The PDK used here is IHP SG13G2 with a modified .lib file: the timing, capacitance and power values were changed, while the .lef, .gds and wire RC files are unchanged. All results below are for the modified .lib, and differ from what the original PDK gives.

`src/rtl/alu_sequencer.sv`:
```
// alu_sequencer: accepts one RV32I R-type/I-type ALU instruction, drives the
// decoded operation to an external ALU for exactly one cycle, and returns the
// result through a valid/ready response handshake.
//
// Ports:
//   clk, rst                     clock, asynchronous active-low reset
//   in_valid/in_ready            instruction handshake (ready only in IDLE)
//   instr, rs1_val, rs2_val      instruction word and source operands
//   alu_a, alu_b, alu_control    operands/opcode to the external ALU (EXEC only)
//   alu_result/zero/overflow     values returned by the external ALU
//   out_valid/out_ready          response handshake
//   out_result/zero/overflow/illegal  response payload
//
// Configuration macro: ALU_SEQ_OVERFLOW_TRAP_EN
//   When defined, an overflowing ADD/SUB is reported as illegal with a zero
//   result and out_overflow=1. When undefined, the wrapped result is returned.
module alu_sequencer #(
  parameter int unsigned N = 32
) (
  input  logic         clk,
  input  logic         rst,
  input  logic         in_valid,
  output logic         in_ready,
  input  logic [31:0]  instr,
  input  logic [N-1:0] rs1_val,
  input  logic [N-1:0] rs2_val,
  output logic [N-1:0] alu_a,
  output logic [N-1:0] alu_b,
  output logic [3:0]   alu_control,
  input  logic [N-1:0] alu_result,
  input  logic         alu_overflow,
  input  logic         alu_zero,
  output logic         out_valid,
  input  logic         out_ready,
  output logic [N-1:0] out_result,
  output logic         out_zero,
  output logic         out_overflow,
  output logic         out_illegal
);

  localparam int unsigned CTRL_W = 4;

  typedef enum logic [CTRL_W-1:0] {
    ALU_NOP  = 4'b0000,
    ALU_AND  = 4'b0001,
    ALU_OR   = 4'b0010,
    ALU_XOR  = 4'b0011,
    ALU_SLL  = 4'b0101,
    ALU_SRL  = 4'b0110,
    ALU_SRA  = 4'b0111,
    ALU_ADD  = 4'b1000,
    ALU_SUB  = 4'b1100,
    ALU_SLT  = 4'b1101,
    ALU_SLTU = 4'b1111
  } alu_control_t;

  typedef enum logic [1:0] {
    IDLE = 2'd0,
    EXEC = 2'd1,
    RESP = 2'd2
  } state_t;

  localparam logic [6:0] OPC_R   = 7'b0110011;
  localparam logic [6:0] OPC_I   = 7'b0010011;
  localparam logic [6:0] F7_BASE = 7'b0000000;
  localparam logic [6:0] F7_ALT  = 7'b0100000;

  // Register fields the sequencer never looks at.
  logic unused_instr_bits;
  assign unused_instr_bits = ^{instr[19:15], instr[11:7]};

  logic [6:0] opcode;
  logic [2:0] funct3;
  logic [6:0] funct7;
  assign opcode = instr[6:0];
  assign funct3 = instr[14:12];
  assign funct7 = instr[31:25];

  // Instruction decode: legality, ALU code and operand b.
  logic         dec_legal;
  alu_control_t dec_ctrl;
  logic [N-1:0] dec_b;
  always_comb begin
    dec_legal = 1'b0;
    dec_ctrl  = ALU_NOP;
    dec_b     = '0;
    unique case (funct3)
      3'b000:  dec_ctrl = ALU_ADD;
      3'b001:  dec_ctrl = ALU_SLL;
      3'b010:  dec_ctrl = ALU_SLT;
      3'b011:  dec_ctrl = ALU_SLTU;
      3'b100:  dec_ctrl = ALU_XOR;
      3'b101:  dec_ctrl = ALU_SRL;
      3'b110:  dec_ctrl = ALU_OR;
      default: dec_ctrl = ALU_AND;
    endcase
    if (opcode == OPC_R) begin
      dec_b = rs2_val;
      if (funct7 == F7_BASE) begin
        dec_legal = 1'b1;
      end else if (funct7 == F7_ALT && (funct3 == 3'b000 || funct3 == 3'b101)) begin
        dec_legal = 1'b1;
        dec_ctrl  = (funct3 == 3'b000) ? ALU_SUB : ALU_SRA;
      end
    end else if (opcode == OPC_I) begin
      if (funct3 == 3'b001 || funct3 == 3'b101) begin
        // Shift-immediates: shamt zero-extended, upper bits select SRAI.
        dec_b = N'(instr[24:20]);
        if (funct7 == F7_BASE) begin
          dec_legal = 1'b1;
        end else if (funct7 == F7_ALT && funct3 == 3'b101) begin
          dec_legal = 1'b1;
          dec_ctrl  = ALU_SRA;
        end
      end else begin
        dec_legal = 1'b1;
        dec_b     = {{(N-12){instr[31]}}, instr[31:20]};
      end
    end
  end

  state_t       state_q, state_d;
  logic         in_ready_q, in_ready_d;
  logic [N-1:0] alu_a_q, alu_a_d;
  logic [N-1:0] alu_b_q, alu_b_d;
  logic [3:0]   alu_ctrl_q, alu_ctrl_d;
  logic         addsub_q, addsub_d;
  logic         out_valid_q, out_valid_d;
  logic [N-1:0] out_result_q, out_result_d;
  logic         out_zero_q, out_zero_d;
  logic         out_ovf_q, out_ovf_d;
  logic         out_ill_q, out_ill_d;

  // Next-state and registered-output logic.
  always_comb begin
    state_d      = state_q;
    in_ready_d   = in_ready_q;
    alu_a_d      = '0;
    alu_b_d      = '0;
    alu_ctrl_d   = ALU_NOP;
    addsub_d     = addsub_q;
    out_valid_d  = out_valid_q;
    out_result_d = out_result_q;
    out_zero_d   = out_zero_q;
    out_ovf_d    = out_ovf_q;
    out_ill_d    = out_ill_q;
    unique case (state_q)
      IDLE: begin
        if (in_valid) begin
          in_ready_d = 1'b0;
          if (dec_legal) begin
            state_d    = EXEC;
            alu_a_d    = rs1_val;
            alu_b_d    = dec_b;
            alu_ctrl_d = dec_ctrl;
            addsub_d   = (dec_ctrl == ALU_ADD) || (dec_ctrl == ALU_SUB);
          end else begin
            // Illegal: respond directly, the ALU is never driven.
            state_d      = RESP;
            out_valid_d  = 1'b1;
            out_result_d = '0;
            out_zero_d   = 1'b1;
            out_ovf_d    = 1'b0;
            out_ill_d    = 1'b1;
          end
        end
      end
      EXEC: begin
        state_d      = RESP;
        out_valid_d  = 1'b1;
        out_result_d = alu_result;
        out_zero_d   = alu_zero;
        out_ovf_d    = addsub_q & alu_overflow;
        out_ill_d    = 1'b0;
`ifdef ALU_SEQ_OVERFLOW_TRAP_EN
        if (addsub_q && alu_overflow) begin
          out_result_d = '0;
          out_zero_d   = 1'b1;
          out_ill_d    = 1'b1;
        end
`endif
      end
      RESP: begin
        if (out_ready) begin
          state_d     = IDLE;
          out_valid_d = 1'b0;
          in_ready_d  = 1'b1;
        end
      end
      default: begin
        state_d     = IDLE;
        in_ready_d  = 1'b1;
        out_valid_d = 1'b0;
      end
    endcase
  end

  // State and output registers.
  always_ff @(posedge clk or negedge rst) begin
    if (!rst) begin
      state_q      <= IDLE;
      in_ready_q   <= 1'b1;
      alu_a_q      <= '0;
      alu_b_q      <= '0;
      alu_ctrl_q   <= ALU_NOP;
      addsub_q     <= 1'b0;
      out_valid_q  <= 1'b0;
      out_result_q <= '0;
      out_zero_q   <= 1'b0;
      out_ovf_q    <= 1'b0;
      out_ill_q    <= 1'b0;
    end else begin
      state_q      <= state_d;
      in_ready_q   <= in_ready_d;
      alu_a_q      <= alu_a_d;
      alu_b_q      <= alu_b_d;
      alu_ctrl_q   <= alu_ctrl_d;
      addsub_q     <= addsub_d;
      out_valid_q  <= out_valid_d;
      out_result_q <= out_result_d;
      out_zero_q   <= out_zero_d;
      out_ovf_q    <= out_ovf_d;
      out_ill_q    <= out_ill_d;
    end
  end

  assign in_ready     = in_ready_q;
  assign alu_a        = alu_a_q;
  assign alu_b        = alu_b_q;
  assign alu_control  = alu_ctrl_q;
  assign out_valid    = out_valid_q;
  assign out_result   = out_result_q;
  assign out_zero     = out_zero_q;
  assign out_overflow = out_ovf_q;
  assign out_illegal  = out_ill_q;

endmodule

```
`config.mk`:
```
export PLATFORM = ihp-sg13g2
export DESIGN_NAME = alu_sequencer
export DESIGN_NICKNAME = d
export VERILOG_FILES = /design/src/rtl/alu_sequencer.sv
export SDC_FILE = /design/constraint.sdc
export NUM_CORES = 1
export LEC_CHECK = 0
export BUFFER_PORTS_ARGS = -buffer_cell sg13g2_buf_2
export CORE_MARGIN = 24
export CORE_UTILIZATION = 50
export DETAILED_ROUTE_END_ITERATION = 10
export LIB_FILES = /design/modified/sg13g2_stdcell_typ_1p20V_25C.lib
export PLACE_DENSITY_LB_ADDON = 0.2
export REMOVE_ABC_BUFFERS = 1
export SLEW_MARGIN = 20
export SYNTH_ARGS = -nofsm -noshare
export SYNTH_HDL_FRONTEND = slang
export SYNTH_SLANG_ARGS = --single-unit
export TNS_END_PERCENT = 20
```
`constraint.sdc`:
```
create_clock -name clk -period 1.3 [get_ports clk]
set_input_delay 0.065 -clock clk [delete_from_list [all_inputs] [get_ports clk]]
set_output_delay 0.065 -clock clk [all_outputs]
set_load 0.02 [all_outputs]
```
`ihp-sg13g2_excerpts/config.mk`:
```
# From ihp-sg13g2/config.mk (excerpt)
# The design's config.mk overrides what is set with ?=.
export DONT_USE_CELLS += \
sg13g2_lgcp_1 \
sg13g2_sighold \
sg13g2_slgcp_1 \
sg13g2_dfrbp_2
export IO_PLACER_V ?= Metal2
export IO_PLACER_H ?= Metal3
export MIN_ROUTING_LAYER    ?= Metal2
export MAX_ROUTING_LAYER    ?= Metal5
```
`ihp-sg13g2_excerpts/tech.lef`:
```
# From ihp-sg13g2/lef/sg13g2_tech.lef (excerpt)
LAYER Metal1
  TYPE ROUTING ;
  DIRECTION HORIZONTAL ;
  PITCH 0.42 ;
  WIDTH 0.16 ;
END Metal1
LAYER Metal2
  TYPE ROUTING ;
  DIRECTION VERTICAL ;
  PITCH 0.48 ;
  WIDTH 0.20 ;
END Metal2
LAYER Metal3
  TYPE ROUTING ;
  DIRECTION HORIZONTAL ;
  PITCH 0.42 ;
  WIDTH 0.20 ;
END Metal3
LAYER Metal4
  TYPE ROUTING ;
  DIRECTION VERTICAL ;
  PITCH 0.48 ;
  WIDTH 0.20 ;
END Metal4
LAYER Metal5
  TYPE ROUTING ;
  DIRECTION HORIZONTAL ;
  PITCH 0.42 ;
  WIDTH 0.20 ;
END Metal5
# From ihp-sg13g2/lef/sg13g2_stdcell.lef (excerpt)
SITE CoreSite
  CLASS CORE ;
  SIZE 0.48 BY 3.78 ;
END CoreSite
```
`ihp-sg13g2_excerpts/setRC.tcl`:
```
# From ihp-sg13g2/setRC.tcl (excerpt)
# kohm/um and pF/um, for estimates until the routed wires are extracted.
set_layer_rc -layer Metal2 -resistance 2.53519E-03 -capacitance 1.69121E-04
set_layer_rc -layer Metal3 -resistance 1.54329E-03 -capacitance 1.82832E-04
set_layer_rc -layer Metal4 -resistance 6.31424E-04 -capacitance 1.66454E-04
set_layer_rc -layer Metal5 -resistance 6.84051E-04 -capacitance 8.57431E-05
set_wire_rc -signal -resistance 2.07259E-03 -capacitance 1.73072E-04
set_wire_rc -clock -resistance 2.48603E-03 -capacitance 1.44812E-04
```
`ihp-sg13g2_excerpts/modified/cells.lib`:
```
/* Modified .lib (not the original IHP SG13G2 values) */
/* An excerpt, not the whole library; the values are the modified ones that the flow read. Cells:
   for some kinds of gate, the type with the most total area after synthesis of the first run. It
   also covers part of the worst setup path after layout of the first run. Delay tables are given
   for some arcs of that path, cut to the rows and columns near its slews and loads. The other
   tables are samples, cut to their first index points. Everything else is left out. */
/* /design/modified/sg13g2_stdcell_typ_1p20V_25C.lib (modified) */
library (sg13g2_stdcell_typ_1p20V_25C) {
  delay_model : table_lookup;
  capacitive_load_unit (1,pf);
  leakage_power_unit : "1pW";
  time_unit : "1ns";
  voltage_unit : "1V";
  nom_voltage : 1.2;
  power_lut_template (POWER_7x7ds1) {
    variable_1 : input_transition_time;
    variable_2 : total_output_net_capacitance;
  }
  lu_table_template (TIMING_DELAY_7x7ds1) {
    variable_1 : input_net_transition;
    variable_2 : total_output_net_capacitance;
  }
  power_lut_template (passive_POWER_7x1ds1) {
    variable_1 : input_transition_time;
  }
  cell (sg13g2_a21oi_1) {
    area : 9.072;
    cell_leakage_power : 100.74;
    pin (Y) {
      direction : "output";
      function : "!((A1*A2)+B1)";
      timing () {
        related_pin : "A1";
        timing_sense : negative_unate;
        timing_type : combinational;
        cell_rise (TIMING_DELAY_7x7ds1) {
          index_1 ("0.0186, 0.0966");
          index_2 ("0.001, 0.0234");
          values ( \
            "0.0408119, 0.155472", \
            "0.0632036, 0.183711" \
          );
        }
      }
      internal_power () {
        related_pin : "B1";
        rise_power (POWER_7x7ds1) {
          index_1 ("0.0186, 0.0966, 0.174");
          index_2 ("0.001, 0.0234, 0.039");
          values ( \
            "0.00310874, 0.003729, 0.00367178", \
            "0.00302634, 0.00338401, 0.00345059", \
            "0.00323981, 0.0032779, 0.00336038" \
          );
        }
      }
    }
    pin (A1) {
      direction : "input";
      capacitance : 0.00343587;
    }
    pin (A2) {
      direction : "input";
      capacitance : 0.00347642;
    }
    pin (B1) {
      direction : "input";
      capacitance : 0.00328125;
    }
  }
  cell (sg13g2_and2_1) {
    area : 9.072;
    cell_leakage_power : 158.251;
    pin (X) {
      direction : "output";
      function : "(A*B)";
      timing () {
        related_pin : "B";
        timing_sense : positive_unate;
        timing_type : combinational;
        cell_rise (TIMING_DELAY_7x7ds1) {
          index_1 ("0.0186, 0.0966");
          index_2 ("0.001, 0.0234");
          values ( \
            "0.0467705, 0.0922066", \
            "0.0671761, 0.113133" \
          );
        }
      }
    }
    pin (A) {
      direction : "input";
      capacitance : 0.00287309;
    }
    pin (B) {
      direction : "input";
      capacitance : 0.00286582;
    }
  }
  cell (sg13g2_buf_1) {
    area : 7.2576;
    pin (X) {
      direction : "output";
      function : "A";
      timing () {
        related_pin : "A";
        timing_sense : positive_unate;
        timing_type : combinational;
        cell_rise (TIMING_DELAY_7x7ds1) {
          index_1 ("0.0186, 0.0966");
          index_2 ("0.0234, 0.039");
          values ( \
            "0.0726485, 0.100101", \
            "0.0940136, 0.121511" \
          );
        }
      }
    }
    pin (A) {
      direction : "input";
      capacitance : 0.00217285;
    }
  }
  cell (sg13g2_buf_8) {
    area : 23.5872;
    cell_leakage_power : 477.956;
    pin (X) {
      direction : "output";
      function : "A";
    }
    pin (A) {
      direction : "input";
      capacitance : 0.00822315;
    }
  }
  cell (sg13g2_dfrbpq_1) {
    area : 48.9888;
    cell_leakage_power : 525.831;
    pin (Q) {
      direction : "output";
      function : "IQ";
      timing () {
        related_pin : "CLK";
        timing_sense : non_unate;
        timing_type : rising_edge;
        cell_rise (TIMING_DELAY_7x7ds1) {
          index_1 ("0.0186, 0.0966, 0.174");
          index_2 ("0.0234, 0.039");
          values ( \
            "0.223772, 0.267521", \
            "0.262299, 0.306165", \
            "0.288102, 0.331958" \
          );
        }
      }
    }
    pin (CLK) {
      direction : "input";
      capacitance : 0.0026035;
      internal_power () {
        rise_power (passive_POWER_7x1ds1) {
          index_1 ("0.0186, 0.0966, 0.174");
          values ( \
            "0.0162388, 0.0156709, 0.0157097" \
          );
        }
      }
    }
    pin (D) {
      direction : "input";
      capacitance : 0.00133444;
    }
    pin (RESET_B) {
      direction : "input";
      capacitance : 0.00478146;
    }
    ff (IQ,IQN) {
      clear : "RESET_B'";
      clocked_on : "CLK";
      next_state : "D";
    }
  }
  cell (sg13g2_inv_8) {
    area : 18.144;
    cell_leakage_power : 564.259;
    pin (Y) {
      direction : "output";
      function : "!(A)";
      timing () {
        related_pin : "A";
        timing_sense : negative_unate;
        timing_type : combinational;
        cell_rise (TIMING_DELAY_7x7ds1) {
          index_1 ("0.174, 0.3294");
          index_2 ("0.001, 0.1872");
          values ( \
            "0.0325769, 0.14299", \
            "0.0392751, 0.189046" \
          );
        }
      }
    }
    pin (A) {
      direction : "input";
      capacitance : 0.0224507;
    }
  }
  cell (sg13g2_mux2_1) {
    area : 18.144;
    cell_leakage_power : 216.778;
    pin (X) {
      direction : "output";
      function : "(!S*A0)+(S*A1)";
      timing () {
        related_pin : "A0";
        timing_sense : positive_unate;
        timing_type : combinational;
        cell_rise (TIMING_DELAY_7x7ds1) {
          index_1 ("0.0186, 0.0966");
          index_2 ("0.001, 0.0234");
          values ( \
            "0.0832059, 0.157582", \
            "0.120608, 0.195335" \
          );
        }
      }
    }
    pin (A0) {
      direction : "input";
      capacitance : 0.00386496;
    }
    pin (A1) {
      direction : "input";
      capacitance : 0.00400961;
    }
    pin (S) {
      direction : "input";
      capacitance : 0.00701993;
    }
  }
  cell (sg13g2_nand2_1) {
    area : 7.2576;
    cell_leakage_power : 49.5598;
    pin (Y) {
      direction : "output";
      function : "!(A*B)";
      internal_power () {
        related_pin : "B";
        rise_power (POWER_7x7ds1) {
          index_1 ("0.0186, 0.0966");
          index_2 ("0.001, 0.0234, 0.039");
          values ( \
            "0.00186061, 0.00200133, 0.00197779", \
            "0.0017151, 0.00187149, 0.00187645" \
          );
        }
      }
    }
    pin (A) {
      direction : "input";
      capacitance : 0.00349198;
    }
    pin (B) {
      direction : "input";
      capacitance : 0.00360353;
    }
  }
  cell (sg13g2_nand2b_1) {
    area : 9.072;
    pin (Y) {
      direction : "output";
      function : "!(!A_N*B)";
      timing () {
        related_pin : "A_N";
        timing_sense : positive_unate;
        timing_type : combinational;
        cell_rise (TIMING_DELAY_7x7ds1) {
          index_1 ("0.0186, 0.0966, 0.174");
          index_2 ("0.0234, 0.039, 0.0648");
          values ( \
            "0.0681865, 0.0934287, 0.135233", \
            "0.0878613, 0.113212, 0.154974", \
            "0.100411, 0.125722, 0.167463" \
          );
        }
      }
    }
    pin (A_N) {
      direction : "input";
      capacitance : 0.00271304;
    }
    pin (B) {
      direction : "input";
      capacitance : 0.0036607;
    }
  }
  cell (sg13g2_nand3b_1) {
    area : 12.7008;
    pin (Y) {
      direction : "output";
      function : "!(!A_N*B*C)";
      timing () {
        related_pin : "C";
        timing_sense : negative_unate;
        timing_type : combinational;
        cell_fall (TIMING_DELAY_7x7ds1) {
          index_1 ("0.0966, 0.174");
          index_2 ("0.001, 0.0234");
          values ( \
            "0.0494286, 0.131632", \
            "0.0591194, 0.146756" \
          );
        }
      }
    }
    pin (A_N) {
      direction : "input";
      capacitance : 0.0026893;
    }
    pin (B) {
      direction : "input";
      capacitance : 0.00359744;
    }
    pin (C) {
      direction : "input";
      capacitance : 0.00361771;
    }
  }
  cell (sg13g2_nor2b_1) {
    area : 9.072;
    cell_leakage_power : 136.771;
    pin (Y) {
      direction : "output";
      function : "!(A+!B_N)";
      timing () {
        related_pin : "A";
        timing_sense : negative_unate;
        timing_type : combinational;
        cell_rise (TIMING_DELAY_7x7ds1) {
          index_1 ("0.0186, 0.0966");
          index_2 ("0.001, 0.0234");
          values ( \
            "0.0261383, 0.124385", \
            "0.043108, 0.150486" \
          );
        }
      }
    }
    pin (A) {
      direction : "input";
      capacitance : 0.00397593;
    }
    pin (B_N) {
      direction : "input";
      capacitance : 0.00308166;
    }
  }
  cell (sg13g2_o21ai_1) {
    area : 9.072;
    cell_leakage_power : 91.1808;
    pin (Y) {
      direction : "output";
      function : "!((A1+A2)*B1)";
      timing () {
        related_pin : "A1";
        timing_sense : negative_unate;
        timing_type : combinational;
        cell_rise (TIMING_DELAY_7x7ds1) {
          index_1 ("0.0186, 0.0966, 0.174");
          index_2 ("0.001, 0.0234, 0.039");
          values ( \
            "0.0594889, 0.199028, 0.294576", \
            "0.08486, 0.227868, 0.323668", \
            "0.101357, 0.252551, 0.348701" \
          );
        }
      }
    }
    pin (A1) {
      direction : "input";
      capacitance : 0.00316926;
    }
    pin (A2) {
      direction : "input";
      capacitance : 0.00314016;
    }
    pin (B1) {
      direction : "input";
      capacitance : 0.00301705;
    }
  }
  cell (sg13g2_or2_1) {
    area : 9.072;
    cell_leakage_power : 116.044;
    pin (X) {
      direction : "output";
      function : "(A+B)";
      timing () {
        related_pin : "A";
        timing_sense : positive_unate;
        timing_type : combinational;
        cell_fall (TIMING_DELAY_7x7ds1) {
          index_1 ("0.0966, 0.174, 0.3294");
          index_2 ("0.039, 0.0648");
          values ( \
            "0.223618, 0.281505", \
            "0.246085, 0.304107", \
            "0.279786, 0.338107" \
          );
        }
      }
    }
    pin (A) {
      direction : "input";
      capacitance : 0.00316;
    }
    pin (B) {
      direction : "input";
      capacitance : 0.00294031;
    }
  }
  cell (sg13g2_xnor2_1) {
    area : 14.5152;
    cell_leakage_power : 112.965;
    pin (Y) {
      direction : "output";
      function : "!(A^B)";
      timing () {
        related_pin : "A";
        timing_sense : non_unate;
        timing_type : combinational;
        cell_rise (TIMING_DELAY_7x7ds1) {
          index_1 ("0.0186, 0.0966");
          index_2 ("0.001, 0.0234");
          values ( \
            "0.0435169, 0.149132", \
            "0.0655502, 0.174866" \
          );
        }
      }
    }
    pin (A) {
      direction : "input";
      capacitance : 0.00770185;
    }
    pin (B) {
      direction : "input";
      capacitance : 0.00697098;
    }
  }
}
```
Results with the modified .lib:
After elaboration in Yosys (flattened, before gate mapping)
Cells that the tools add are included.
{"block": "totals", "reg_bits": 108, "inputBits": 134, "output_inout_bits": 105, "word_cells": 90}
{"block": "classes", "n_eq_ne": 16, "mux": 47, "n_bitwise": 2, "reduce_logical": 14}
{"operator": "two-way mux 32 bit", "n": 11}
{"operator": "one-hot mux 32 bit (2 select lines)", "n": 1}
{"operator": "two-way mux 4 bit", "n": 11}
{"operator": "one-hot mux 4 bit (7 select lines)", "n": 1}
{"operator": "== test 7 x 6 -> 1 bit, second input constant", "n": 2}
{"operator": "two-way mux 1 bit", "n": 14}
{"operator": "AND reduction 3 bit", "n": 4}
{"operator": "== test 3 bit, second input constant", "n": 3}
{"operator": "== test 4 bit, second input constant", "n": 2}
{"operator": "== test 7 x 5 -> 1 bit, second input constant", "n": 1}
{"operator": "logical NOT 7 bit", "n": 1}
{"operator": "== test 3 x 2 -> 1 bit, second input constant", "n": 2}
{"operator": "two-way mux 2 bit", "n": 3}
{"operator": "!= test 2 bit, second input constant", "n": 3}
{"operator": "one-hot mux 1 bit (2 select lines)", "n": 3}
{"operator": "one-hot mux 1 bit (3 select lines)", "n": 2}
{"operator": "one-hot mux 2 bit (3 select lines)", "n": 1}
{"operator": "== test 3 x 1 -> 1 bit, second input constant", "n": 1}
{"operator": "logical NOT 3 bit", "n": 1}
{"operator": "logical OR 1 bit", "n": 3}
{"operator": "== test 2 x 1 -> 1 bit, second input constant", "n": 1}
{"operator": "== test 2 bit, second input constant", "n": 1}
{"operator": "logical AND 1 bit", "n": 2}
{"operator": "logical NOT 2 bit", "n": 1}
{"operator": "other kinds (4)", "n": 4}

Longest topological paths before layout
Gate-level depths: netlist of the first run.
{"block": "depth", "ltp_word": 10, "ltp_mapped": 10, "mapped_depth_nobuf": 7}

Worst setup path after synthesis of the first run
Ideal clock, no wire load.
{"block": "synth_path", "path_type": "reg2reg", "startpoint": "register state_q[1]", "endpoint": "register alu_a_q[0], in the netlist alu_a[0]", "setup_ns": 0.115, "t_arrival_ns": 0.771, "required_ns": 1.185, "path_slack_ns": 0.414, "path_stages_with_launch": 9, "path_buffers": 3, "synth_period_minus_slack_ns": 0.886, "path_cell_list": "dfrbpq_1 -> nand2b_1 -> buf_1 -> nand3b_1 -> or2_1 -> buf_4 -> inv_8 -> buf_8 -> and2_1"}
{"block": "synth_between", "elab_chain_len": 2}
{"item": "start, declared", "line": "122", "text": "state_t state_q, state_d;"}
{"item": "start signal, assigned", "line": "213", "text": "state_q <= state_d;"}
{"item": "logical NOT 2 bit", "line": "147", "text": "unique case (state_q)"}
{"item": "two-way mux 32 bit", "line": "147"}
{"item": "via alu_a_d[0]", "line": "124", "text": "logic [N-1:0] alu_a_q, alu_a_d;"}
{"item": "end signal, assigned", "line": "215", "text": "alu_a_q <= alu_a_d;"}
{"item": "end, declared", "line": "124"}
The timed path passes the listed nets, and every way through them passes these cells.
A chain may end at the register's enable or synchronous reset.

Worst setup path in the final report of the first run
Same ends and word-level chain as after synthesis.

Cells and area after synthesis of the first run, for the excerpt's cell types
{"cell": "dfrbpq_1", "n": 108, "area_um2": 5290.8}
{"cell": "nand2_1", "n": 94, "area_um2": 682.2}
{"cell": "a21oi_1", "n": 64, "area_um2": 580.6}
{"cell": "and2_1", "n": 38, "area_um2": 344.7}
{"cell": "nor2b_1", "n": 14, "area_um2": 127.0}
{"cell": "buf_8", "n": 5, "area_um2": 117.9}
{"cell": "buf_1", "n": 14, "area_um2": 101.6}
{"cell": "o21ai_1", "n": 8, "area_um2": 72.6}
{"cell": "nand2b_1", "n": 5, "area_um2": 45.4}
{"cell": "nand3b_1", "n": 2, "area_um2": 25.4}
{"cell": "inv_8", "n": 1, "area_um2": 18.1}
{"cell": "mux2_1", "n": 1, "area_um2": 18.1}
{"cell": "or2_1", "n": 2, "area_um2": 18.1}
{"cell": "xnor2_1", "n": 1, "area_um2": 14.5}
{"cell": "other types (12)", "n": 45, "area_um2": 447.9}
{"cell": "total", "n": 402, "area_um2": 7905.1}

Worst setup path after layout of the first run, arc by arc
Extracted parasitics: loads include the wires, and delays are computed at the effective capacitance, not at the whole load.
{"block": "layout_path_start", "path_type": "reg2reg", "launch_clk_at_ns": 0.1928}
{"cell": "dfrbpq_1", "pins": "CLK -> Q", "edge_in_out": "rise -> rise", "input_wire_delay_ns": 0.0000, "input_transition_ns": 0.0210, "fanout": 7, "load_pF": 0.0296, "cell_delay_ns": 0.2422, "t_out_ns": 0.4350}
{"cell": "nand2b_1", "pins": "A_N -> Y", "edge_in_out": "rise -> rise", "input_wire_delay_ns": 0.0004, "input_transition_ns": 0.1269, "fanout": 7, "load_pF": 0.0412, "cell_delay_ns": 0.1211, "t_out_ns": 0.5564}
{"cell": "nand3b_1", "pins": "C -> Y", "edge_in_out": "rise -> fall", "input_wire_delay_ns": 0.0003, "input_transition_ns": 0.1033, "fanout": 4, "load_pF": 0.0222, "cell_delay_ns": 0.1284, "t_out_ns": 0.6851}
{"cell": "or2_1", "pins": "A -> X", "edge_in_out": "fall -> fall", "input_wire_delay_ns": 0.0001, "input_transition_ns": 0.1190, "fanout": 7, "load_pF": 0.0568, "cell_delay_ns": 0.2695, "t_out_ns": 0.9547}
{"cell": "inv_8", "pins": "A -> Y", "edge_in_out": "fall -> rise", "input_wire_delay_ns": 0.0008, "input_transition_ns": 0.1839, "fanout": 8, "load_pF": 0.0310, "cell_delay_ns": 0.0511, "t_out_ns": 1.0066}
{"cell": "buf_1", "pins": "A -> X", "edge_in_out": "rise -> rise", "input_wire_delay_ns": 0.0004, "input_transition_ns": 0.0422, "fanout": 8, "load_pF": 0.0362, "cell_delay_ns": 0.1012, "t_out_ns": 1.1082}
{"cell": "and2_1", "pins": "B -> X", "edge_in_out": "rise -> rise", "input_wire_delay_ns": 0.0007, "input_transition_ns": 0.0963, "fanout": 1, "load_pF": 0.0058, "cell_delay_ns": 0.0770, "t_out_ns": 1.1859}
{"block": "layout_path_end", "t_arrival_ns": 1.1860, "required_ns": 1.3820, "path_slack_ns": 0.1960}

Results with the modified .lib:
==> metrics, run 1 <==
outcome complete, but fails checks; failing checks fanout limit; Final Max Slew Viols 0; post-synthesis compound-gate area fraction 0.0938; Final Hold Viols 0; Setup Fix Bufs, Post-CTS 0; ratio of cells with drive above 1 in the final layout 0.334; DRC 0; Yosys reg bits 108; syn avg cell area slightly below 20 um2; mux share of post-synthesis cell area 0.00230; worst min-delay path class in2reg; largest family of logic cells by synthesized area simple AND/OR/NAND/NOR gates; total grt overflow 0; CTS resizes 0; max-fanout violation count 1; Worst Path Buf+Inv 2; first-pass GRT wire length 32400 um; CTS root buf buf_4; crit share post-route 0.849; CP top delay family simple AND/OR/NAND/NOR gates; synth warn 1; ANT nets after route 0; ranking of synthesized cells by area dfrbpq_1, nand2_1, a21oi_1; CTS H-tree depth 4; vias per cell ~5.4; CP Class reg2reg; TritonCTS Buffers 17; actual slew at the worst max-slew pin 0.240 ns; simple-gate area share of the yosys netlist 0.186; First-pass DRT Iterations 4; cts hold-fix bufs 76; LEAKAGE 231 nW; post-synth top area share 0.669; vias in the first global route 4136; crit path DAT approximately 1.2 ns; FP Rows 32; Initial DRC Count 163; Initial Util 0.522; top cells by count, synth dfrbpq_1, nand2_1, a21oi_1, and2_1, nor2_1; Layout Skew 0.00448 ns; fin area about 12000 um2; r2r setup slk 0.20 ns; overall routing resource usage 0.0968; # diodes 0; DR WL/cell roughly 30 um; worst-path cell chain nand2b_1, nand3b_1, or2_1, inv_8, buf_1, and2_1; PwrDens approximately 770 nW/um2; largest net degree at the start of global routing 17; initial antenna violation count 0; GPL Wtd Cong 0.587; Port Buffers ~230; Distinct cells, synth 26; Critical Path Sink Type register; Post-Route Utilization 0.776; type of origin of the critical path register; Die Y ~170 um; CP peak stage delay ~0.27 ns; register area share after synthesis 0.669; Max-Cap Viols 0; Yosys top cell by area dfrbpq_1; Routed WL between 20000 and 25000 um; post-synthesis xor/xnor area fraction 0.00367; clk sinks 108; CTS tree built; Tapcells 0; worst vdd ir ~14 mV; core area 15200 um2; DPL Wire Length between 15000 and 20000 um; Max clock buf depth 2; chip width 174 um; unrepaired setup endpoints after global routing no; placed inst area between 10000 and 15000 um2; crit path time final 1.10 ns; CP max FO 8; Most used DFF post-synth dfrbpq_1; hold slack final 0.00628 ns; clk slew on worst S/H paths around 0.020 ns; fmax 906 MHz; worst rel slew slack 0.904; Syn Std Cell Area approximately 7900 um2; nets just under 900; Required @ worst endpoint ~1.4 ns; top-count cell post-synth dfrbpq_1; Slowest cell on crit path or2_1; worst skew pair latency around 0.20 ns; Gate Count Post-Synth 402; Area growth syn-to-layout 48.8%; die area about 30000 um2; final setup violating endpoints 0; routed vias just over 4000; Top Ports around 240
[layout make-up]
| type | instances | area, um2 |
|---|---|---|
| sequential | 108 | 5290 |
| timing repair buffer | 362 | 3770 |
| fill | 592 | 3390 |
| multi-input combinational | 263 | 2260 |
| clock buffer | 17 | 392 |
| inverter | 3 | 29.0 |
| clock inverter | 4 | 21.8 |
[power by group]
| part | internal [mW] | total (mW) | switching (mW) |
|---|---|---|---|
| Clock | 1.09 | 1.83 | 0.743 |
| Combinational | 0.325 | 0.522 | 0.197 |
| Sequential | 6.65 | 6.66 | 0.0106 |
| Total | 8.07 | 9.02 | 0.950 |
[path summary, 6_finish.rpt]
check	from	endpoint	depth (start not counted)
worst max-delay path	state_q[1]$_DFFE_PN0P_	alu_a[0]$_DFF_PN0_	6
worst min-delay path	alu_result[13]	out_result[13]$_DFFE_PN0P_	3
worst max register to register	state_q[1]$_DFFE_PN0P_	alu_a[0]$_DFF_PN0_	6
worst min register to register	in_ready$_DFFE_PN1P_	in_ready$_DFFE_PN1P_	2
max in group asynchronous	rst	alu_a[18]$_DFF_PN0_	4
min in group asynchronous	rst	alu_b[21]$_DFF_PN0_	1
[registers in the layout, indices dropped and copies added (netlist names)]
name	cells
state_q	2
in_ready	1
out_overflow	1
alu_a	32
addsub_q	1
out_result	32
out_zero	1
alu_b	32
out_valid	1
alu_control	4
out_illegal	1
[worst register-to-register path: cells and delay by family (launching register included)]
kind	cells	stage delay, ns
buffers and inverters	2	0.15
flip-flops	1	0.24
AND/OR/NAND/NOR	4	0.60
[through the flow]
step / std cells / total power, mW / setup TNS, ns / setup WS (ns)
after CTS: 754 / 9.04 / 0 / 0.199
final: 757 / 9.02 / 0 / 0.196
after floorplan: 374 / 6.79 / -11.05 / -0.215
after global placement: 657 / 7.04 / 0 / 0.221
after global routing: 757 / 9.20 / 0 / 0.136
after detailed placement: 657 / 7.05 / 0 / 0.210
[cells in the final DEF, fill, tap and decap left out, drive strengths merged]
| cell | count |
|---|---|
| buf | 300 |
| dfrbpq | 108 |
| nand2 | 94 |
| dlygate4sd3 | 79 |
| a21oi | 64 |
| and2 | 38 |
| nor2 | 15 |
| nor2b | 15 |
| o21ai | 8 |
| a22oi | 7 |
| inv | 7 |
| nand2b | 5 |
| nand3 | 4 |
| nor4 | 2 |
| nand3b | 2 |
| or2 | 2 |
| nor3 | 2 |
| nand4 | 1 |
| xor2 | 1 |
| xnor2 | 1 |
| a21o | 1 |
| mux2 | 1 |
[per-layer routing]
| metal | global-route usage | wire length [um] | vias up |
|---|---|---|---|
| Metal3 | 0.148 | 9700 | 82 |
| Metal2 | 0.251 | 12100 | 1871 |
| Metal5 | 0 | 0 | - |
| Metal4 | 0 | 602 | 0 |
| Metal1 | - | - | 2102 |
[logic make-up (layout without fill, tap and decap cells)]
group | Yosys count | after routing
muxes | 1 | 1
DFF | 108 | 108
AOI/OAI and AO/OA | 80 | 80
and+or+nand+nor | 180 | 180
xor gates and xnor gates | 2 | 2
buffers and inverters | 31 | 386
No activity file was read; power rests on OpenSTA's default activity.
==> run 2, diff against run 1 <==
--- a/config.mk
+++ b/config.mk
@@ -7,7 +7,7 @@
 export LEC_CHECK = 0
 export BUFFER_PORTS_ARGS = -buffer_cell sg13g2_buf_2
 export CORE_MARGIN = 24
-export CORE_UTILIZATION = 50
+export CORE_UTILIZATION = 47
 export DETAILED_ROUTE_END_ITERATION = 10
 export LIB_FILES = /design/modified/sg13g2_stdcell_typ_1p20V_25C.lib
 export PLACE_DENSITY_LB_ADDON = 0.2
==> constraint.sdc (replaced) <==
create_clock -name clk -period 1.1 [get_ports clk]
set_input_delay 0.055 -clock clk [delete_from_list [all_inputs] [get_ports clk]]
set_output_delay 0.055 -clock clk [all_outputs]
set_load 0.02 [all_outputs]
Results with the modified .lib:
==> run 2 against run 1 <==
The run still ends with fanout limit unresolved. Total power increased by 18%. Largest power group unchanged. First-iteration DRC count grew 83%. Cell count up 2.5%. Clock skew shrank 0.0031 ns. Design area grew 1.9%. Hold slack better by 0.012 ns. Core utilization down 3.5 points. Sequential share of layout area is 0.82 points lower.
==> metrics, run 2 (synthesis results as in run 1) <==
outcome complete, but fails checks; failing checks fanout limit; worst vdd ir 26.4 mV (+90%); Area growth syn-to-layout 51.6%; Critical Path Sink Type register; largest net degree at the start of global routing 17 (unchanged); hold endpoint alu_b[18]$_DFF_PN0_; Initial DRC Count 299 (+83%); CTS root buf buf_4; Tapcells 0 (unchanged); FF-to-FF End alu_b[22]$_DFF_PN0_; final setup violating endpoints 0 (unchanged); CTS tree built; Clk network pwr share 0.201 (-0.002); GPL Wtd Cong 0.623 (+6.2%); final worst slack 0.0814 ns (-0.115 ns); vias per cell 5.30 (-0.98%); initial antenna violation count 0 (unchanged); worst rel slew slack 0.920 (+0.0157); routed vias 4116 (+1.5%); hold slack final 0.0184 ns (+0.0121 ns); PwrDens 890 nW/um2 (+16%); TritonCTS Buffers 17 (unchanged); fmax between 900 and 1000 MHz; type of origin of the critical path input port; First-pass DRT Iterations 4 (unchanged); Port Buffers 228 (unchanged); Final Hold Viols 0 (unchanged); DR WL/cell 29.5 um (-0.31%); DRC 0 (unchanged); crit path time final around 1.0 ns; Required @ worst endpoint 1.17 ns (-0.21 ns); worst skew pair latency 0.20 ns (about the same); Max-Cap Viols 0 (unchanged); Top Ports 239 (unchanged); CTS resizes 0 (unchanged); first-pass GRT wire length 33100 um (+2.3%); Logic pwr share 0.061 (+0.003); clk slew on worst S/H paths 0.02 ns (about the same); core area 16200 um2 (+6.7%); sw frac 0.104 (-0.00127); chip width 178 um (+2.3%); clk sinks 108 (unchanged); power consumption 10.7 mW (+18%); actual slew at the worst max-slew pin 0.200 ns (-0.0394 ns); crit path DAT 1.09 ns (-0.10 ns); worst min-delay path class in2reg; R2R Path Start state_q[1]$_DFFE_PN0P_; Reg2Reg Depth 7 (+1); Worst Hold Depth 3 (unchanged); Setup Fix Bufs, Post-CTS 0 (unchanged); ANT nets after route 0 (unchanged); CTS H-tree depth 4 (unchanged); cts hold-fix bufs 88 (+16%); # diodes 0 (unchanged); Sw Pwr 1.11 mW (+17%); TNS Setup 0 ns (unchanged); pre-CTS setup slack 0.0801 ns (-0.130 ns); FP Rows 33 (+3.1%); die area 31600 um2 (+4.6%); Initial Util 0.489 (-0.0327); LEAKAGE 263 nW (+14%); total grt overflow 0 (unchanged); overall routing resource usage 0.0975 (+0.000701); r2r setup slk 0.20 ns (about the same); Hold Crit Start instr[31]; commonest non-fill, non-tap cell in the layout buf_2; Final Max Slew Viols 0 (unchanged); commonest cells after routing, fill and taps aside buf_2, dfrbpq_1, nand2_1; CP max FO 8 (unchanged); sequential group share of total power 0.738 (about the same); DPL Wire Length 17000 um (+3.8%); Routed WL 22900 um (+2.2%); Max clock buf depth 2 (unchanged); crit share post-route 0.926; total internal power 9.56 mW (+18%); Die Y 178 um (+2.3%); max-fanout violation count 1 (unchanged); vias in the first global route 4195 (+1.4%); unrepaired setup endpoints after global routing no; Layout Skew 0.00135 ns (-0.00313 ns); ratio of cells with drive above 1 in the final layout 0.325 (-0.00947); CP Class in2reg; nets 908 (+2.1%)
-- run 2: power groups by stage --
stage                     logic (mW)  clock network (mW)  registers [mW]
final                          0.655                2.14            7.87
after global routing           0.695                2.34            7.86
after CTS                      0.645                2.20            7.87
after detailed placement       0.421                   0            7.92
after global placement         0.410                   0            7.92
after floorplan               0.0972                   0            7.93
-- run 2: how the worst max path moves through the flow --
stage,startpoint,end,cells after the start,slack (ns)
global route,instr[14],alu_b[22]$_DFF_PN0_,11,0.04
floorplan,state_q[1]$_DFFE_PN0P_,alu_a[0]$_DFF_PN0_,5,-0.42
detailed placement,instr[31],alu_b[13]$_DFF_PN0_,10,0.08
global placement,instr[31],alu_b[13]$_DFF_PN0_,10,0.11
finish,instr[14],alu_b[22]$_DFF_PN0_,11,0.08
CTS,instr[14],alu_b[22]$_DFF_PN0_,11,0.1
-- run 2: cell type report --
cell class	instances	area, um2
clock buffer	17	392
clock inverter	4	21.8
fill	679	4180
inverter	3	29.0
multi-input combinational	263	2260
sequential	108	5290
timing repair buffer	381	3990
-- run 2: critical path, cell delays in order --
cell	delay, ns
dlygate4sd3_1	0.23
buf_2	0.08
xor2_1	0.09
o21ai_1	0.10
and2_1	0.07
o21ai_1	0.07
or2_1	0.12
buf_4	0.07
buf_1	0.09
buf_1	0.06
a21oi_1	0.05
-- run 2: metal layers --
| metal | track usage | wire [um] |
|---|---|---|
| Metal4 | 0.000288 | 470 |
| Metal5 | 0 | 0 |
| Metal3 | 0.138 | 9330 |
| Metal2 | 0.266 | 13100 |
-- run 2: per-stage QoR --
step           std cells  cell area [um2]  utilization
2_1_floorplan        374             7580            -
3_3_place_gp         667            10100        0.627
3_5_place_dp         667            10100        0.627
4_1_cts              776            12000        0.741
5_1_grt              776            12000        0.741
6_report             776            12000        0.741
==> run 3, diff against run 2 <==
--- a/config.mk
+++ b/config.mk
@@ -8,6 +8,8 @@
 export BUFFER_PORTS_ARGS = -buffer_cell sg13g2_buf_2
 export CORE_MARGIN = 24
 export CORE_UTILIZATION = 47
+export CTS_BUF_LIST = sg13g2_buf_16
+export CTS_CLUSTER_SIZE = 5
 export DETAILED_ROUTE_END_ITERATION = 10
 export LIB_FILES = /design/modified/sg13g2_stdcell_typ_1p20V_25C.lib
 export PLACE_DENSITY_LB_ADDON = 0.2
Results with the modified .lib:
==> run 3 against run 2 <==
The run still ends with fanout limit unresolved. Hold slack better by 0.020 ns. Die area stayed put. Critical endpoint unchanged. Non-clock buffer count is 88 lower.
==> metrics, run 3 (synthesis results as in run 1) <==
Max-Cap Viols 0 (unchanged); First-pass DRT Iterations 4 (unchanged); type of origin of the critical path input port; die area 31600 um2 (unchanged); crit share post-route 0.825 (-0.101); Routed WL 20100 um (-12%); worst min-delay path class in2reg; CTS tree built; Worst Hold Depth 2 (-1); routed vias 3643 (-11%); Setup Fix Bufs, Post-CTS 0 (unchanged); initial antenna violation count 0 (unchanged); sw frac 0.103 (-0.000794); Initial Util 0.489 (unchanged); clk sinks 108 (unchanged); worst skew pair latency 0.12 ns (-0.08 ns); clk slew on worst S/H paths 0.01 ns (about the same); Layout Skew 0.00467 ns (+0.00332 ns); Top Ports 239 (unchanged); commonest cells after routing, fill and taps aside buf_2, dfrbpq_1, nand2_1; max-fanout violation count 1 (unchanged); chip width 178 um (unchanged); Tapcells 0 (unchanged); outcome complete, but fails checks; Max clock buf depth 2 (unchanged); placed inst area 10100 um2 (unchanged); fin area 10900 um2 (-8.8%); crit path time final 0.907 ns (-0.111 ns); total internal power 10.7 mW (+12%); Logic pwr share 0.035 (-0.026); FP Rows 33 (unchanged); # diodes 0 (unchanged); TNS Setup 0 ns (unchanged); power consumption 12.0 mW (+12%); CTS root buf buf_16; vias in the first global route 3792 (-9.6%); PwrDens 1090 nW/um2 (+23%); Final Hold Viols 0 (unchanged); vias per cell 5.30 (-0.17%); ratio of cells with drive above 1 in the final layout 0.366 (+0.0415); worst rel slew slack 0.922 (+0.00206); sequential group share of total power 0.659 (-0.079); ANT nets after route 0 (unchanged); CP Class in2reg; Sw Pwr 1.24 mW (+11%); FF-to-FF End alu_b[22]$_DFF_PN0_; core area 16200 um2 (unchanged); commonest non-fill, non-tap cell in the layout buf_2; Required @ worst endpoint 1.10 ns (-0.07 ns); Port Buffers 228 (unchanged); Clk network pwr share 0.306 (+0.105); nets 820 (-9.7%); Routed Metal3 length 8910 um (-4.5%); CTS H-tree depth 4 (unchanged); Critical Path Sink Type register; fmax 1100 MHz (+12%); cts hold-fix bufs 0 (-100%); TritonCTS Buffers 17 (unchanged); GPL Wtd Cong 0.623 (unchanged); CTS resizes 0 (unchanged); Reg2Reg Depth 7 (unchanged); DPL Wire Length 17000 um (unchanged); Hold Crit Start rs1_val[6]; actual slew at the worst max-slew pin 0.195 ns (-0.00518 ns); DR WL Metal4 117 um (-75%); DRC 0 (unchanged); wl on Metal2 11000 um (-16%); Final Max Slew Viols 0 (unchanged); hold endpoint alu_a[6]$_DFF_PN0_; crit path DAT 0.90 ns (-0.19 ns); r2r setup slk 0.20 ns (about the same); Area growth syn-to-layout 38.2%; R2R Path Start state_q[1]$_DFFE_PN0P_; failing checks fanout limit; worst vdd ir 19.1 mV (-28%); final setup violating endpoints 0 (unchanged); Initial DRC Count 213 (-29%); Die Y 178 um (unchanged); CP max FO 8 (unchanged); unrepaired setup endpoints after global routing no; total grt overflow 0 (unchanged); overall routing resource usage 0.0838 (-0.0137); largest net degree at the start of global routing 17 (unchanged); first-pass GRT wire length 28600 um (-14%); DR WL/cell 29.2 um (-1.3%); LEAKAGE 285 nW (+8.2%)
==> run 3: cell count changes in the layout (fill, tap and decap cells not counted), sizes merged <==
| cell | previous run | this run |
|---|---|---|
| dlygate4sd3 | 88 | 0 |
==> run 3: routing by layer <==
| metal | up-vias | share of wire | global-route usage |
|---|---|---|---|
| Metal2 | 1637 | 0.55 | 0.214 |
| Metal4 | 0 | 0.0058 | 0 |
| Metal1 | 1977 | - | - |
| Metal5 | - | 0 | 0 |
| Metal3 | 29 | 0.44 | 0.131 |
==> run 3: power by group through the flow <==
stage | registers [mW] | clock network, mW | logic, mW
CTS | 7.88 | 3.71 | 0.423
global route | 7.88 | 3.85 | 0.457
floorplan | 7.93 | 0 | 0.0972
global placement | 7.92 | 0 | 0.410
detailed placement | 7.92 | 0 | 0.421
finish | 7.88 | 3.66 | 0.423
==> run 3: worst max-delay path by stage <==
stage / startpoint / slack (ns) / depth (start not counted) / endpoint
2_1_floorplan: state_q[1]$_DFFE_PN0P_ / -0.42 / 5 / alu_a[0]$_DFF_PN0_
3_3_place_gp: instr[31] / 0.11 / 10 / alu_b[13]$_DFF_PN0_
3_5_place_dp: instr[31] / 0.08 / 10 / alu_b[13]$_DFF_PN0_
4_1_cts: instr[31] / 0.21 / 10 / alu_b[22]$_DFF_PN0_
5_1_grt: instr[31] / 0.12 / 10 / alu_b[22]$_DFF_PN0_
6_report: instr[31] / 0.19 / 10 / alu_b[22]$_DFF_PN0_
==> run 3: metrics by stage <==
stage | instances | hold slack, ns | worst slack (ns) | util
final | 688 | 0.0379 | 0.193 | 0.676
after detailed placement | 667 | 0.163 | 0.0801 | 0.627
after CTS | 688 | 0.0229 | 0.212 | 0.676
after global placement | 667 | 0.163 | 0.112 | 0.627
after global routing | 688 | 0.0211 | 0.115 | 0.676
after floorplan | 374 | 0.107 | -0.415 | -
==> run 3: final cells by class <==
cell class	instances	area, um2
clock buffer	17	771
clock inverter	4	21.8
fill	790	5240
inverter	3	29.0
multi-input combinational	263	2260
sequential	108	5290
timing repair buffer	293	2550
==> run 3: worst max-delay path, cell delays in order <==
cell,delay [ns]
buf_2,0.05
nor4_2,0.14
nand4_1,0.10
a21oi_1,0.08
o21ai_1,0.09
or2_1,0.12
buf_4,0.07
buf_1,0.09
buf_1,0.06
a21oi_1,0.05
